File: src/rtl/leaf_user_packetizer.sv
// Transmit endpoint of a BFT leaf: buffers user words from an ap_vld/ap_ack
// stream, wraps them into addressed packets and meters them by receiver credits.
module leaf_user_packetizer #(
  parameter int PACKET_BITS           = 49,
  parameter int PAYLOAD_BITS          = 32,
  parameter int NUM_LEAF_BITS         = 5,
  parameter int NUM_PORT_BITS         = 4,
  parameter int NUM_ADDR_BITS         = 7,
  parameter int FIFO_DEPTH            = 4,
  parameter int FREESPACE_UPDATE_SIZE = 64
) (
  input  logic                     clk_user,
  input  logic                     reset,
  input  logic [PAYLOAD_BITS-1:0]  din_leaf_user2interface,
  input  logic                     vld_user2interface,
  output logic                     ack_interface2user,
  input  logic                     cfg_valid,
  input  logic [NUM_LEAF_BITS-1:0] cfg_dst_leaf,
  input  logic [NUM_PORT_BITS-1:0] cfg_dst_port,
  input  logic                     credit_update,
  output logic [PACKET_BITS-1:0]   dout_leaf_interface2bft,
  input  logic                     dout_ready,
  output logic                     credit_err
);

  localparam int PTR_W    = $clog2(FIFO_DEPTH);
  localparam int CNT_W    = PTR_W + 1;
  localparam int CREDIT_W = NUM_ADDR_BITS + 1;

  localparam logic [CNT_W-1:0]    FIFO_FULL  = CNT_W'(FIFO_DEPTH);
  localparam logic [CREDIT_W-1:0] CREDIT_MAX = CREDIT_W'(1 << NUM_ADDR_BITS);
  localparam logic [CREDIT_W:0]   CREDIT_INC = (CREDIT_W + 1)'(FREESPACE_UPDATE_SIZE);

  logic [PAYLOAD_BITS-1:0]  fifo_mem [FIFO_DEPTH];
  logic [PTR_W-1:0]         wr_ptr;
  logic [PTR_W-1:0]         rd_ptr;
  logic [CNT_W-1:0]         count;
  logic [CNT_W-1:0]         count_next;
  logic                     configured;
  logic [NUM_LEAF_BITS-1:0] dst_leaf;
  logic [NUM_PORT_BITS-1:0] dst_port;
  logic [NUM_ADDR_BITS-1:0] addr;
  logic [CREDIT_W-1:0]      credit;
  logic [CREDIT_W-1:0]      credit_next;
  logic [CREDIT_W:0]        credit_sum;
  logic                     credit_overflow;
  logic                     out_vld;
  logic                     push;
  logic                     load;

  assign out_vld = dout_leaf_interface2bft[PACKET_BITS-1];
  assign push    = vld_user2interface && ack_interface2user;
  assign load    = configured && (count != '0) && (credit != '0) && (!out_vld || dout_ready);

  always_comb begin
    count_next = count;
    case ({push, load})
      2'b10:   count_next = count + CNT_W'(1);
      2'b01:   count_next = count - CNT_W'(1);
      default: count_next = count;
    endcase
  end

  // Credit sum is one bit wider than the counter so an over-return is visible before clamping.
  always_comb begin
    credit_sum      = {1'b0, credit} + (credit_update ? CREDIT_INC : '0) - (CREDIT_W + 1)'(load);
    credit_overflow = credit_sum > {1'b0, CREDIT_MAX};
    credit_next     = credit_overflow ? CREDIT_MAX : credit_sum[CREDIT_W-1:0];
  end

  // Storage needs no reset; the pointers alone decide what is valid.
  always_ff @(posedge clk_user) begin
    if (push) begin
      fifo_mem[wr_ptr] <= din_leaf_user2interface;
    end
  end

  always_ff @(posedge clk_user) begin
    if (!reset) begin
      wr_ptr                  <= '0;
      rd_ptr                  <= '0;
      count                   <= '0;
      ack_interface2user      <= 1'b0;
      configured              <= 1'b0;
      dst_leaf                <= '0;
      dst_port                <= '0;
      addr                    <= '0;
      credit                  <= CREDIT_MAX;
      credit_err              <= 1'b0;
      dout_leaf_interface2bft <= '0;
    end else begin
      if (push) begin
        wr_ptr <= wr_ptr + PTR_W'(1);
      end
      if (load) begin
        rd_ptr <= rd_ptr + PTR_W'(1);
      end
      count              <= count_next;
      ack_interface2user <= (count_next != FIFO_FULL);

      if (cfg_valid) begin
        configured <= 1'b1;
        dst_leaf   <= cfg_dst_leaf;
        dst_port   <= cfg_dst_port;
      end

      credit <= credit_next;
      if (credit_overflow) begin
        credit_err <= 1'b1;
      end

      // The held packet only changes on a load or once the BFT side has taken it.
      if (load) begin
        dout_leaf_interface2bft <= {1'b1, dst_leaf, dst_port, addr, fifo_mem[rd_ptr]};
        addr                    <= addr + NUM_ADDR_BITS'(1);
      end else if (dout_ready && out_vld) begin
        dout_leaf_interface2bft <= '0;
      end
    end
  end

endmodule

File: config.mk
export PLATFORM = asap7
export DESIGN_NAME = leaf_user_packetizer
export DESIGN_NICKNAME = d
export VERILOG_FILES = /design/src/rtl/leaf_user_packetizer.sv
export SDC_FILE = /design/constraint.sdc
export NUM_CORES = 1
export LEC_CHECK = 0
export BUFFER_PORTS_ARGS = -buffer_cell BUFx2_ASAP7_75t_R
export CELL_PAD_IN_SITES_DETAIL_PLACEMENT = 1
export CELL_PAD_IN_SITES_GLOBAL_PLACEMENT = 1
export CORE_MARGIN = 0.5
export CORE_UTILIZATION = 47
export CORNER = TC
export DETAILED_ROUTE_END_ITERATION = 8
export MAX_ROUTING_LAYER = M5
export PLACE_DENSITY = 0.92
export SLEW_MARGIN = 20
export SYNTH_ARGS = -nofsm -noshare
export SYNTH_HDL_FRONTEND = slang
export SYNTH_SLANG_ARGS = --single-unit
File: constraint.sdc
# times in ps, capacitances in fF
create_clock -name clk_user -period 440 [get_ports clk_user]
set_clock_uncertainty 15 [all_clocks]
set_input_delay 22 -clock clk_user [delete_from_list [all_inputs] [get_ports clk_user]]
set_output_delay 22 -clock clk_user [all_outputs]
set_load 1 [all_outputs]
Yosys cells after proc, flatten, opt, wreduce, memory -nomap -nowiden:

Memory sizes are Yosys's and may differ from the RTL's. A register that Yosys moved wholly into a read port is not among the register bits.
Index checks and enable logic that the tools add are counted.

* multiplexer cells: 8
* bitwise logic cells: 1
* $add $sub $neg: 7
* reduce and logical (&&, ||, !) cells: 11
* order comparisons: 1
* equal/unequal tests: 3

Operators with widths (count)
* 49-bit two-way mux: 2
* 8-bit by 7-bit adder with 9-bit output: 1
* 9-bit by 8-bit greater-than comparator with 1-bit output (second input constant): 1
* 9-bit by 1-bit subtractor with 9-bit output: 1
* 8-bit nonzero test: 1
* 7-bit by 1-bit adder with 7-bit output (second input constant): 1
* 7-bit two-way mux: 1
* 3-bit case mux with 2 select lines: 1
* 1-bit logical AND: 5
* 2-bit by 1-bit adder with 2-bit output (second input constant): 2
* 2-bit two-way mux: 2
* 3-bit by 1-bit adder with 3-bit output (second input constant): 1
* 3-bit != test (second input constant): 1
* 3-bit nonzero test: 1
* 3-bit by 1-bit subtractor with 3-bit output (second input constant): 1
* 2-bit by 1-bit equality test with 1-bit output (second input constant): 1
* 2-bit equality test (second input constant): 1
* 1-bit two-way mux: 2
* 2-bit nonzero test: 1
* 2-bit OR reduction: 1
* 1-bit logical NOT: 1
* 1-bit logical OR: 1
* 1-bit inverter: 1

* memories kept: 1
* output and inout port bits: 51
* input bits: 47
* register bits after elaboration: 83
* logic and storage cells: 43
* memory bits (writable): 128

Memories
* fifo_mem: words 4, width 32, rd ports 1, clocked after Yosys merged registers in 1, write ports 1, line 34 `logic [PAYLOAD_BITS-1:0] fifo_mem [FIFO_DEPTH];`

Logic depth before layout (Yosys ltp):

Gate-level depths: netlist of the first run.

* depth in word-level cells: 7
* gate-level depth with buffers: 9
* mapped depth without buffers: 8

Worst setup path before layout of the first run:

OpenSTA, ideal clock, no wires.

* path kind: flip-flop to flip-flop
* start point: register credit[0]
* end point: register ack_interface2user
* period minus slack after synthesis: 342.7 ps
* slack: 97.3 ps
* data required time: 405.1 ps
* stages on the path, launching flop included: 10
* setup time: 19.9 ps
* data arrival time: 307.8 ps
* buffers on the path: 1
* cells stage by stage: DFFHQNx1 AND4x2 NAND3x2 AND3x1 BUFx3 FAx1 NOR2x1 AO22x1 XOR2x2 OA31x2

* word-level cells in the longest chain between the ends: 6
* elaborated cells between the ends (all ways): 7
* those cells by class: eq/ne (3); mux (1); reduce/logical (3)

RTL lines
* start: declaration: line 43 `logic [CREDIT_W-1:0] credit;`
* start signal: assignment: line 107 `credit <= credit_next;`
* 8-bit nonzero test (*): line 53 `assign load = configured && (count != '0) && (credit != '0) && (!out_vld || dout_ready);`
* 1-bit logical AND (*) (2 in a row): line 53
* 2-bit by 1-bit equality test with 1-bit output or 2-bit equality test (tied branches): line 57 `case ({push, load})`
* 3-bit case mux with 2 select lines (*): line 57
* 3-bit != test (*): line 99 `ack_interface2user <= (count_next != FIFO_FULL);`
* end signal: assignment: line 99
* end: declaration: line 16 `output logic ack_interface2user,`

Every way passes the cells marked *; elsewhere a longest branch is shown, timed or not.
A chain may end at the register's enable or synchronous reset.

Worst setup path in the final report of the first run:

* start point: register credit[0]
* end point: register dout_leaf_interface2bft[34]

* word-level cells in the longest chain between the ends: 4
* elaborated cells between the ends (all ways): 5
* those cells by class: mux (1); reduce/logical (4)

RTL lines
* 8-bit nonzero test (*): line 53
* 1-bit logical AND (*) (2 in a row): line 53
* 49-bit two-way mux or 2-bit nonzero test (tied branches)
* end signal: assignment: line 114 `dout_leaf_interface2bft <= {1'b1, dst_leaf, dst_port, addr, fifo_mem[rd_ptr]};`
* end: declaration: line 21 `output logic [PACKET_BITS-1:0] dout_leaf_interface2bft,`

Marks and branches as above.

==> flow_metrics.env, run 1 <==
export IMPL_grt_overflow_total=0
export IMPL_postLayoutSetupSlackWorst_ps=76.8
export IMPL_outcome="finished clean"
export IMPL_ir_drop_mv=3.89
export IMPL_post_drt_wl_per_cell_um=1.98
export IMPL_synth_area_leader_cell="DFFHQNx1"
export IMPL_setup_violations=0
export IMPL_end_kind="register"
export IMPL_crit_cells=7
export IMPL_firstDrtPassIters=4
export IMPL_clk_pin_slew_ps=16
export IMPL_slew_headroom_pct=28.3
export IMPL_critPathMaxStageDelay_ps=71
export IMPL_routabilityCongestion=0.558
export IMPL_p_switching_mw=0.676
export IMPL_regArea_um2=62.1
export IMPL_r2r_cells=7
export IMPL_slew_violations=0
export IMPL_syn_inst=1045
export IMPL_final_hold_viol_count=0
export IMPL_drive_gt1_share_pct=45.6
export IMPL_htreeDepth=1
export IMPL_preCtsSetupSlack_ps=81.6
export IMPL_die_h_um=18.0
export IMPL_synth_top_area_share_pct=45.7
export IMPL_cts_hold_repair_buffers=221
export IMPL_synth_seq_cells=213
export IMPL_multi_input_area_um2=62.8
export IMPL_cp_max_fo=36
export IMPL_period_share_pct=82.6
export IMPL_via_per_inst=6.66
export IMPL_worstPathRequired_ps=512
export IMPL_timing_setup_tns_ps=0
export IMPL_synth_compound_area_share_pct=23.5
export IMPL_critical_path_buf_inv_count=1
export IMPL_p_seq_share_pct=45.7
export IMPL_power_switching_share_pct=29.7
export IMPL_syn_area_per_cell_um2=0.130
export IMPL_ys_top_cells_by_area="DFFHQNx1, NOR2x1, OA21x2"
export IMPL_synth_comb_area_leader="compound AO/OA/AOI/OAI gates"
export IMPL_dp_hpwl_mm=1.54
export IMPL_cp_top_family="simple AND/OR/NAND/NOR gates"
export IMPL_antenna_cells_inserted=0
export IMPL_finalWirelength_mm=2.93
export IMPL_whs_path_depth=6
export IMPL_seq_area_frac_synth_pct=45.7
export IMPL_mostFrequentLayoutCells="BUFx2, DFFHQNx1, NOR2x1, INVx1, NAND2x1"
export IMPL_drt_initial_drc_count=218
export IMPL_dieArea_um2=324
export IMPL_final_common_cell="BUFx2"
export IMPL_cts_tree="built"
export IMPL_areaGrowthSynthToFinish_pct=21.6
export IMPL_vias=9864
export IMPL_crit_top_cell="AND2x4"
export IMPL_grt_setup_unrepaired="no"
export IMPL_grt_pass1_wl_mm=4.74
export IMPL_ctsResizeCount=0
export IMPL_yosys_area_share_simple_pct=21.2
export IMPL_grt_usage_pct=14.4
export IMPL_yosysUniqueCellTypes=38
export IMPL_synth_fp_nets=1093
export IMPL_cts_setup_buffers=0
export IMPL_worstSetupPathType="reg -> reg"
export IMPL_grt_max_degree=53
export IMPL_root_buffer="BUFx4"
export IMPL_final_antenna_net_count=0
export IMPL_cap_viol_max_count=0
export IMPL_worstMarginPinSlew_ps=229
export IMPL_cts_buffer_depth=3
export IMPL_critPathLaunchType="register"
export IMPL_clk_latency_ps=100
export IMPL_cts_sinks=213
export IMPL_fmax_ghz=2.75
export IMPL_yosys_warnings=1
export IMPL_crit_chain="AND4x2 -> NAND3x2 -> AND2x4 -> AO21x2 -> BUFx6f -> OAI22x1 -> AND2x4"
export IMPL_power_density_nw_per_um2=13800
export IMPL_intPower_mw=1.60
export IMPL_p_leak_nw=153
export IMPL_start_util_pct=47.9
export IMPL_finalCriticalPeriod_ps=363
export IMPL_syn_cell_area_um2=136
export IMPL_clkPwrFrac_pct=20.4
export IMPL_synth_xor_area_share_pct=1.30
export IMPL_synthAdderAreaFrac_pct=0.150
export IMPL_fillers=2064
export IMPL_cpMaxStageDelayCell="DFFHQNx1"
export IMPL_p_comb_share_pct=34.0
export IMPL_grt_pass1_vias=9920
export IMPL_worstPathArrival_ps=436
export IMPL_die_width_um=18.0
export IMPL_ios=98
export IMPL_drc=0
export IMPL_cts_made_buffers=26
export IMPL_core_area_um2=284
export IMPL_portBuffers=97
export IMPL_hp_class="in -> reg"
export IMPL_nNetsFinal=1388
export IMPL_rows=62
[state kept, by name, summed over array words and instances, names as in the netlist, 2 cells and up, named ones only]
name                     count
addr                         7
count                        3
credit                       8
dout_leaf_interface2bft     49
dst_leaf                     5
dst_port                     4
fifo_mem                   128
rd_ptr                       2
wr_ptr                       2
[Yosys cell counts]
master and n:
FAx1 1, AOI21x1 2, AO21x2 1, OAI22x1 15
OR4x1 2, OR2x2 1, AND2x2 27, AO22x1 1
BUFx5 1, NAND2x2 1, INVx2 1, OR5x1 1
AO21x1 102, AO221x1 1, BUFx2 62, NAND3x1 1
OAI21x1 2, AND4x2 1, OR3x1 7, AND2x4 8
NAND2x1 110, NAND3x2 1, OA31x2 1, XNOR2x2 7
INVx1 129, DFFHQNx1 213, AND3x1 14, AND5x2 1
NOR2x1 136, AND4x1 2, NOR3x1 1, BUFx12f 2
BUFx6f 1, AND3x4 1, XOR2x2 4, OA211x2 77
OA21x2 106, BUFx3 1
[power by group through the flow]
stage                     combinational [mW]  clock (mW)  sequential (mW)
final                                  0.774       0.465             1.04
after global routing                   0.812       0.484             1.05
after CTS                              0.760       0.463             1.04
after detailed placement               0.684           0             1.06
after global placement                 0.671           0             1.05
after floorplan                        0.623           0             1.04
[metrics by stage]
step	std cells	instance area, µm²	hold WS, ps	util (%)	total power [mW]
after floorplan	1045	136	15.2	-	1.66
after global placement	1213	143	36.9	50.3	1.72
after detailed placement	1213	143	36.9	50.3	1.74
after CTS	1479	165	0.547	58.2	2.26
after global routing	1481	165	0.144	58.3	2.35
final	1481	165	4.72	58.3	2.28
[worst register-to-register path, delay by kind of cell (launching register included)]
family / cells / stage delay [ps]
buffers and inverters: 1 / 35
AO/OA/AOI/OAI: 2 / 85
AND/OR/NAND/NOR: 4 / 146
flip-flops: 1 / 71
[cells by family (layout without fill, tap and decap cells)]
kind of cell    count (synthesis)  in the layout
compound gates                308            308
xor+xnor                       11             11
fa+ha+maj                       1              1
buf+inv                       197            509
flops                         213            213
simple gates                  315            315
[final timing paths]
kind / startpoint / endpoint / slack [ps]
min reg2reg: fifo_mem[3][15]$_DFFE_PP_ / fifo_mem[3][15]$_DFFE_PP_ / 51
min: din_leaf_user2interface[15] / fifo_mem[2][15]$_DFFE_PP_ / 5
max reg2reg: credit[0]$_SDFF_PP0_ / dout_leaf_interface2bft[34]$_SDFFE_PN0P_ / 77
max: credit[0]$_SDFF_PP0_ / dout_leaf_interface2bft[34]$_SDFFE_PN0P_ / 77
[routing by layer]
| metal | vias up | GRT usage (%) | routed length (µm) |
|---|---|---|---|
| M7 | - | - | 0 |
| M6 | 0 | - | 0 |
| M5 | 0 | 2.01 | 72 |
| M4 | 89 | 1.81 | 207 |
| M3 | 412 | 25.1 | 1520 |
| M2 | 5378 | 24.3 | 1130 |
| M1 | 3985 | - | - |
[layout make-up]
cell class                 count  area share, %
multi-input combinational    635           38.0
sequential                   213           37.6
timing repair buffer         334           15.0
clock buffer                  45           3.84
inverter                     130           3.45
tap                          124           2.19
No activity file was read; power rests on OpenSTA's default activity.
==> run 2: changes to the inputs <==
==> constraint.sdc (replaced) <==
# times in ps, capacitances in fF
create_clock -name clk_user -period 380 [get_ports clk_user]
set_clock_uncertainty 15 [all_clocks]
set_input_delay 19 -clock clk_user [delete_from_list [all_inputs] [get_ports clk_user]]
set_output_delay 19 -clock clk_user [all_outputs]
set_load 1 [all_outputs]
==> run 2 against run 1 <==
  * Fmax is 5.5% higher
  * Via count rose by 2.0%
  * Non-clock buffer count up 22
  * Worst hold slack got worse by 0.61 ps
  * Critical path type unchanged
  * Worst setup slack lost 41 ps
  * First-iteration DRC count shrank 1.4%
  * Clock-buffer cell count up 3
  * Critical path depth grew 1
==> flow_metrics.env, run 2 (synthesis gave the netlist of run 1 again) <==
export IMPL_worstPathArrival_ps=413
export IMPL_dpl_cell_area_um2=143
export IMPL_grt_pass1_wl_mm=5.00
export IMPL_crit_chain="AND4x2 -> NAND3x2 -> AND3x1 -> FAx1 -> NOR2x1 -> AO22x1 -> XOR2x2 -> OA31x2"
export IMPL_cts_buffer_depth=3
export IMPL_mostFrequentLayoutCells="BUFx2, DFFHQNx1, NOR2x1, INVx1, NAND2x1"
export IMPL_outcome="finished clean"
export IMPL_postLayoutSetupSlackWorst_ps=35.6
export IMPL_grt_overflow_total=0
export IMPL_critPathLaunchType="register"
export IMPL_cts_setup_buffers=0
export IMPL_p_comb_share_pct=33.9
export IMPL_core_area_um2=284
export IMPL_areaGrowthSynthToFinish_pct=23.4
export IMPL_largest_register_ffs=128
export IMPL_intPower_mw=1.91
export IMPL_grt_pass1_vias=10200
export IMPL_slew_headroom_pct=28.5
export IMPL_routabilityCongestion=0.577
export IMPL_final_common_cell="BUFx2"
export IMPL_p_leak_nw=156
export IMPL_ctsResizeCount=0
export IMPL_final_hold_viol_count=0
export IMPL_reg_top3="fifo_mem (128), dout_leaf_interface2bft (49), credit (8)"
export IMPL_wl_m4_um=192
export IMPL_drt_m2_wl_mm=1.17
export IMPL_cts_hold_repair_buffers=239
export IMPL_finalCriticalPeriod_ps=344
export IMPL_cpMaxStageDelayCell="DFFHQNx1"
export IMPL_r2r_setup_slack_ps=36
export IMPL_grt_max_degree=81
export IMPL_setup_violations=0
export IMPL_worstMarginPinSlew_ps=229
export IMPL_drc=0
export IMPL_r2r_start="credit[2]$_SDFF_PP0_"
export IMPL_critPathMaxStageDelay_ps=63
export IMPL_die_h_um=18.0
export IMPL_final_antenna_net_count=0
export IMPL_final_cell_area_um2=168
export IMPL_grt_setup_unrepaired="no"
export IMPL_vias=10100
export IMPL_cts_made_buffers=26
export IMPL_die_width_um=18.0
export IMPL_clk_pin_slew_ps=18
export IMPL_holdPathEnd="fifo_mem[2][3]$_DFFE_PP_"
export IMPL_portBuffers=97
export IMPL_finalWirelength_mm=3.12
export IMPL_r2r_end="ack_interface2user$_SDFF_PN0_"
export IMPL_via_per_inst=6.68
export IMPL_crit_cells=8
export IMPL_hold_worst_slack_ps=4.11
export IMPL_critical_path_buf_inv_count=0
export IMPL_clk_latency_ps=98
export IMPL_hp_class="in -> reg"
export IMPL_clkPwrFrac_pct=21.7
export IMPL_hold_start="din_leaf_user2interface[3]"
export IMPL_cp_max_fo=4
export IMPL_timing_setup_tns_ps=0
export IMPL_drt_initial_drc_count=215
export IMPL_fillers=2092
export IMPL_p_seq_share_pct=44.4
export IMPL_p_switching_mw=0.806
export IMPL_dieArea_um2=324
export IMPL_worstPathRequired_ps=449
export IMPL_cts_sinks=213
export IMPL_rows=62
export IMPL_dp_hpwl_mm=1.56
export IMPL_power_switching_share_pct=29.7
export IMPL_start_util_pct=47.9
export IMPL_htreeDepth=1
export IMPL_cap_viol_max_count=0
export IMPL_worstSetupPathType="reg -> reg"
export IMPL_nNetsFinal=1410
export IMPL_ios=98
export IMPL_r2r_cells=8
export IMPL_power_density_nw_per_um2=16200
export IMPL_multi_input_area_um2=62.8
export IMPL_drive_gt1_share_pct=46.6
export IMPL_root_buffer="BUFx4"
export IMPL_fmax_ghz=2.90
export IMPL_firstDrtPassIters=3
export IMPL_whs_path_depth=6
export IMPL_cp_top_family="simple AND/OR/NAND/NOR gates"
export IMPL_regArea_um2=62.1
export IMPL_slew_violations=0
export IMPL_grt_usage_pct=15.3
export IMPL_end_kind="register"
export IMPL_period_share_pct=90.6
export IMPL_post_drt_wl_per_cell_um=2.07
export IMPL_antenna_cells_inserted=0
export IMPL_wl_m3_mm=1.68
export IMPL_cts_tree="built"
export IMPL_preCtsSetupSlack_ps=39.0
export IMPL_largest_register="fifo_mem"
export IMPL_ir_drop_mv=5.12
[run 2: cell count changes in the layout (fill, tap and decap cells not counted), sizes merged]
cell | before | now
BUF | 379 | 404
[run 2: layout make-up]
type,instances,share of cell area [%]
Clock buffer,48,4.25
Inverter,130,3.40
Multi-Input combinational cell,635,37.4
Sequential cell,213,37.0
Tap cell,124,2.15
Timing Repair Buffer,356,15.8
[run 2: worst register-to-register path, stage by stage (launching register included)]
cell,delay (ps)
DFFHQNx1,63
AND4x2,52
NAND3x2,20
AND3x1,33
FAx1,34
NOR2x1,18
AO22x1,32
XOR2x2,39
OA31x2,27
[run 2: metal layers]
| metal | vias up | global-route usage, % | part of all wire (%) |
|---|---|---|---|
| M7 | - | - | 0 |
| M4 | 84 | 2.03 | 6.1 |
| M2 | 5503 | 24.9 | 37 |
| M6 | 0 | - | 0 |
| M3 | 445 | 27.6 | 54 |
| M1 | 4033 | - | - |
| M5 | 0 | 2.13 | 2.7 |
[run 2: how the worst max path moves through the flow]
stage	startpoint	end	slack (ps)
after floorplan	credit[0]$_SDFF_PP0_	ack_interface2user$_SDFF_PN0_	37
after global placement	credit[2]$_SDFF_PP0_	ack_interface2user$_SDFF_PN0_	45
after detailed placement	credit[2]$_SDFF_PP0_	ack_interface2user$_SDFF_PN0_	39
after CTS	credit[2]$_SDFF_PP0_	ack_interface2user$_SDFF_PN0_	40
after global routing	credit[2]$_SDFF_PP0_	ack_interface2user$_SDFF_PN0_	30
final	credit[2]$_SDFF_PP0_	ack_interface2user$_SDFF_PN0_	36
[run 2: stage by stage]
| step | cells | util, % | power (mW) |
|---|---|---|---|
| global placement | 1218 | 50.5 | 2.00 |
| global route | 1506 | 59.1 | 2.79 |
| floorplan | 1045 | - | 1.93 |
| finish | 1506 | 59.1 | 2.71 |
| CTS | 1505 | 59.1 | 2.68 |
| detailed placement | 1218 | 50.5 | 2.02 |
[run 2: power by group through the flow]
stage / clock [mW] / sequential [mW] / combinational (mW)
6_report: 0.588 / 1.20 / 0.920
5_1_grt: 0.614 / 1.21 / 0.962
4_1_cts: 0.585 / 1.20 / 0.899
3_5_place_dp: 0 / 1.22 / 0.804
3_3_place_gp: 0 / 1.21 / 0.790
2_1_floorplan: 0 / 1.21 / 0.721
==> run 3: changes to the inputs <==
--- a/config.mk
+++ b/config.mk
@@ -5,15 +5,17 @@
 export SDC_FILE = /design/constraint.sdc
 export NUM_CORES = 1
 export LEC_CHECK = 0
-export BUFFER_PORTS_ARGS = -buffer_cell BUFx2_ASAP7_75t_R
 export CELL_PAD_IN_SITES_DETAIL_PLACEMENT = 1
 export CELL_PAD_IN_SITES_GLOBAL_PLACEMENT = 1
+export CORE_ASPECT_RATIO = 1.4
 export CORE_MARGIN = 0.5
-export CORE_UTILIZATION = 47
+export CORE_UTILIZATION = 50
 export CORNER = TC
 export DETAILED_ROUTE_END_ITERATION = 8
+export DONT_BUFFER_PORTS = 1
 export MAX_ROUTING_LAYER = M5
 export PLACE_DENSITY = 0.92
+export RECOVER_POWER = 25
 export SLEW_MARGIN = 20
 export SYNTH_ARGS = -nofsm -noshare
 export SYNTH_HDL_FRONTEND = slang
==> run 3 against run 2 <==
  * Clock-buffer cell count shrank 5
  * Design area shrank 0.66%
  * Register-to-register slack worse by 13 ps
  * Flip-flop and latch count did not move
  * Critical path depth shrank 2
  * Sequential power barely moved
  * Via count grew 1.3%
  * Non-clock buffer count shrank 11
  * First-iteration DRC count is 14% lower
  * Wire length up 12%
  * Sequential share of layout area increased by 0.25 points
  * Core utilization grew 2.7 points
==> flow_metrics.env, run 3 (synthesis gave the netlist of run 1 again) <==
export IMPL_mostFrequentLayoutCells="BUFx2, DFFHQNx1, NOR2x1, INVx1, NAND2x1"
export IMPL_hold_worst_slack_ps=3.30
export IMPL_vias=10200
export IMPL_drive_gt1_share_pct=45.8
export IMPL_drc=0
export IMPL_grt_pass1_wl_mm=4.89
export IMPL_grt_setup_unrepaired="no"
export IMPL_cts_setup_buffers=0
export IMPL_startpoint="credit[1]$_SDFF_PP0_"
export IMPL_dp_hpwl_mm=1.55
export IMPL_period_share_pct=93.9
export IMPL_largest_register_ffs=128
export IMPL_start_util_pct=50.4
export IMPL_cts_made_buffers=24
export IMPL_slew_headroom_pct=29.9
export IMPL_core_area_um2=270
export IMPL_crit_chain="AND4x1 -> NAND3x2 -> NAND2x1 -> BUFx3 -> OA21x2 -> OA21x2"
export IMPL_areaGrowthSynthToFinish_pct=22.6
export IMPL_nNetsFinal=1397
export IMPL_drt_m2_wl_mm=1.18
export IMPL_crit_cells=6
export IMPL_finalCriticalPeriod_ps=357
export IMPL_crit_top_cell="OA21x2"
export IMPL_r2r_start="credit[1]$_SDFF_PP0_"
export IMPL_dieArea_um2=306
export IMPL_clk_pin_slew_ps=17
export IMPL_fmax_ghz=2.80
export IMPL_critPathLaunchType="register"
export IMPL_power_density_nw_per_um2=16300
export IMPL_cap_viol_max_count=0
export IMPL_htreeDepth=1
export IMPL_slew_violations=0
export IMPL_root_buffer="BUFx4"
export IMPL_rows=72
export IMPL_antenna_cells_inserted=0
export IMPL_cts_buffer_depth=3
export IMPL_wl_m3_mm=2.04
export IMPL_die_h_um=20.5
export IMPL_p_leak_nw=152
export IMPL_via_per_inst=6.75
export IMPL_critical_path_buf_inv_count=1
export IMPL_finalWirelength_mm=3.51
export IMPL_ir_drop_mv=4.86
export IMPL_post_route_util_pct=61.8
export IMPL_clk_latency_ps=99
export IMPL_r2r_cells=6
export IMPL_cpMaxStageDelayCell="NAND2x1"
export IMPL_outcome="finished clean"
export IMPL_r2r_end="credit[2]$_SDFF_PP0_"
export IMPL_timing_setup_tns_ps=0
export IMPL_post_drt_wl_per_cell_um=2.32
export IMPL_cp_top_family="simple AND/OR/NAND/NOR gates"
export IMPL_grt_overflow_total=0
export IMPL_wl_m4_um=210
export IMPL_cp_max_fo=12
export IMPL_reg_top3="fifo_mem (128), dout_leaf_interface2bft (49), credit (8)"
export IMPL_largest_register="fifo_mem"
export IMPL_drt_initial_drc_count=184
export IMPL_final_hold_viol_count=0
export IMPL_grt_usage_pct=15.9
export IMPL_portBuffers=0
export IMPL_cp_endpoint="credit[2]$_SDFF_PP0_"
export IMPL_grt_pass1_vias=9728
export IMPL_cts_sinks=213
export IMPL_worstPathRequired_ps=453
export IMPL_grt_max_degree=78
export IMPL_die_width_um=14.9
export IMPL_ios=98
export IMPL_critPathMaxStageDelay_ps=71
export IMPL_worstSetupPathType="reg -> reg"
export IMPL_final_antenna_net_count=0
export IMPL_firstDrtPassIters=4
export IMPL_routabilityCongestion=0.561
export IMPL_setup_violations=0
export IMPL_r2r_setup_slack_ps=23
export IMPL_final_common_cell="BUFx2"
export IMPL_worstMarginPinSlew_ps=224
export IMPL_hp_class="in -> reg"
export IMPL_worstPathArrival_ps=430
export IMPL_end_kind="register"
export IMPL_cts_tree="built"
[run 3: cell types whose count changed in the layout (fill, tap and decap cells not counted), sizes merged]
cell  delta
BUF     -16
[run 3: how the worst min path moves through the flow]
stage                                from  slack (ps)                       end  cells past startpoint
2_1_floorplan  din_leaf_user2interface[0]          12  fifo_mem[0][0]$_DFFE_PP_                      1
3_3_place_gp                        reset          11   configured$_SDFFE_PN0P_                      1
3_5_place_dp                        reset          12   configured$_SDFFE_PN0P_                      1
4_1_cts                   cfg_dst_leaf[4]         -81  dst_leaf[4]$_SDFFE_PN0P_                      1
5_1_grt        din_leaf_user2interface[1]         0.4  fifo_mem[3][1]$_DFFE_PP_                      6
6_report               vld_user2interface           3       count[2]$_SDFF_PN0_                      7
[run 3: power breakdown]
group          switching (mW)  leakage (nW)  total (mW)  internal, mW
sequential              0.174          47.6        1.21          1.04
combinational           0.425          96.1       0.979         0.554
clock                   0.236          7.90       0.527         0.291
[run 3: area by class of cell]
type	instances	area (µm²)
Fill cell	1982	103
Multi-Input combinational cell	635	62.8
Sequential cell	213	62.1
Timing Repair Buffer	345	25.9
Clock buffer	43	6.08
Inverter	130	5.70
Tap cell	144	4.20
[run 3: per-stage QoR]
step                std cells  instance area (µm²)  setup slack (ps)  total power, mW
global route             1510                  167              15.9             2.79
finish                   1510                  167              23.1             2.72
floorplan                1045                  136              37.3             1.93
CTS                      1421                  160              32.7             2.63
detailed placement       1140                  137              30.8             1.99
global placement         1140                  137              36.3             1.97
[run 3: worst reg2reg max path, stage delays in order, from the launching register on]
cell and delay (ps):
DFFHQNx1 69, AND4x1 56, NAND3x2 19, NAND2x1 71, BUFx3 59, OA21x2 36
OA21x2 21
[run 3: per-layer routing]
layer	track usage, %	part of all wire, %	up-vias
M7	-	0	-
M6	-	0	0
M5	2.70	2.2	0
M4	1.97	6.0	82
M3	29.4	58	426
M2	24.6	34	5689
M1	-	-	4003
[run 3: repair_timing]
action | CTS | global route
setup endpoints to repair | 0 | 0
endpoints found under the hold margin | 213 | 110
hold buffers | 238 | 89
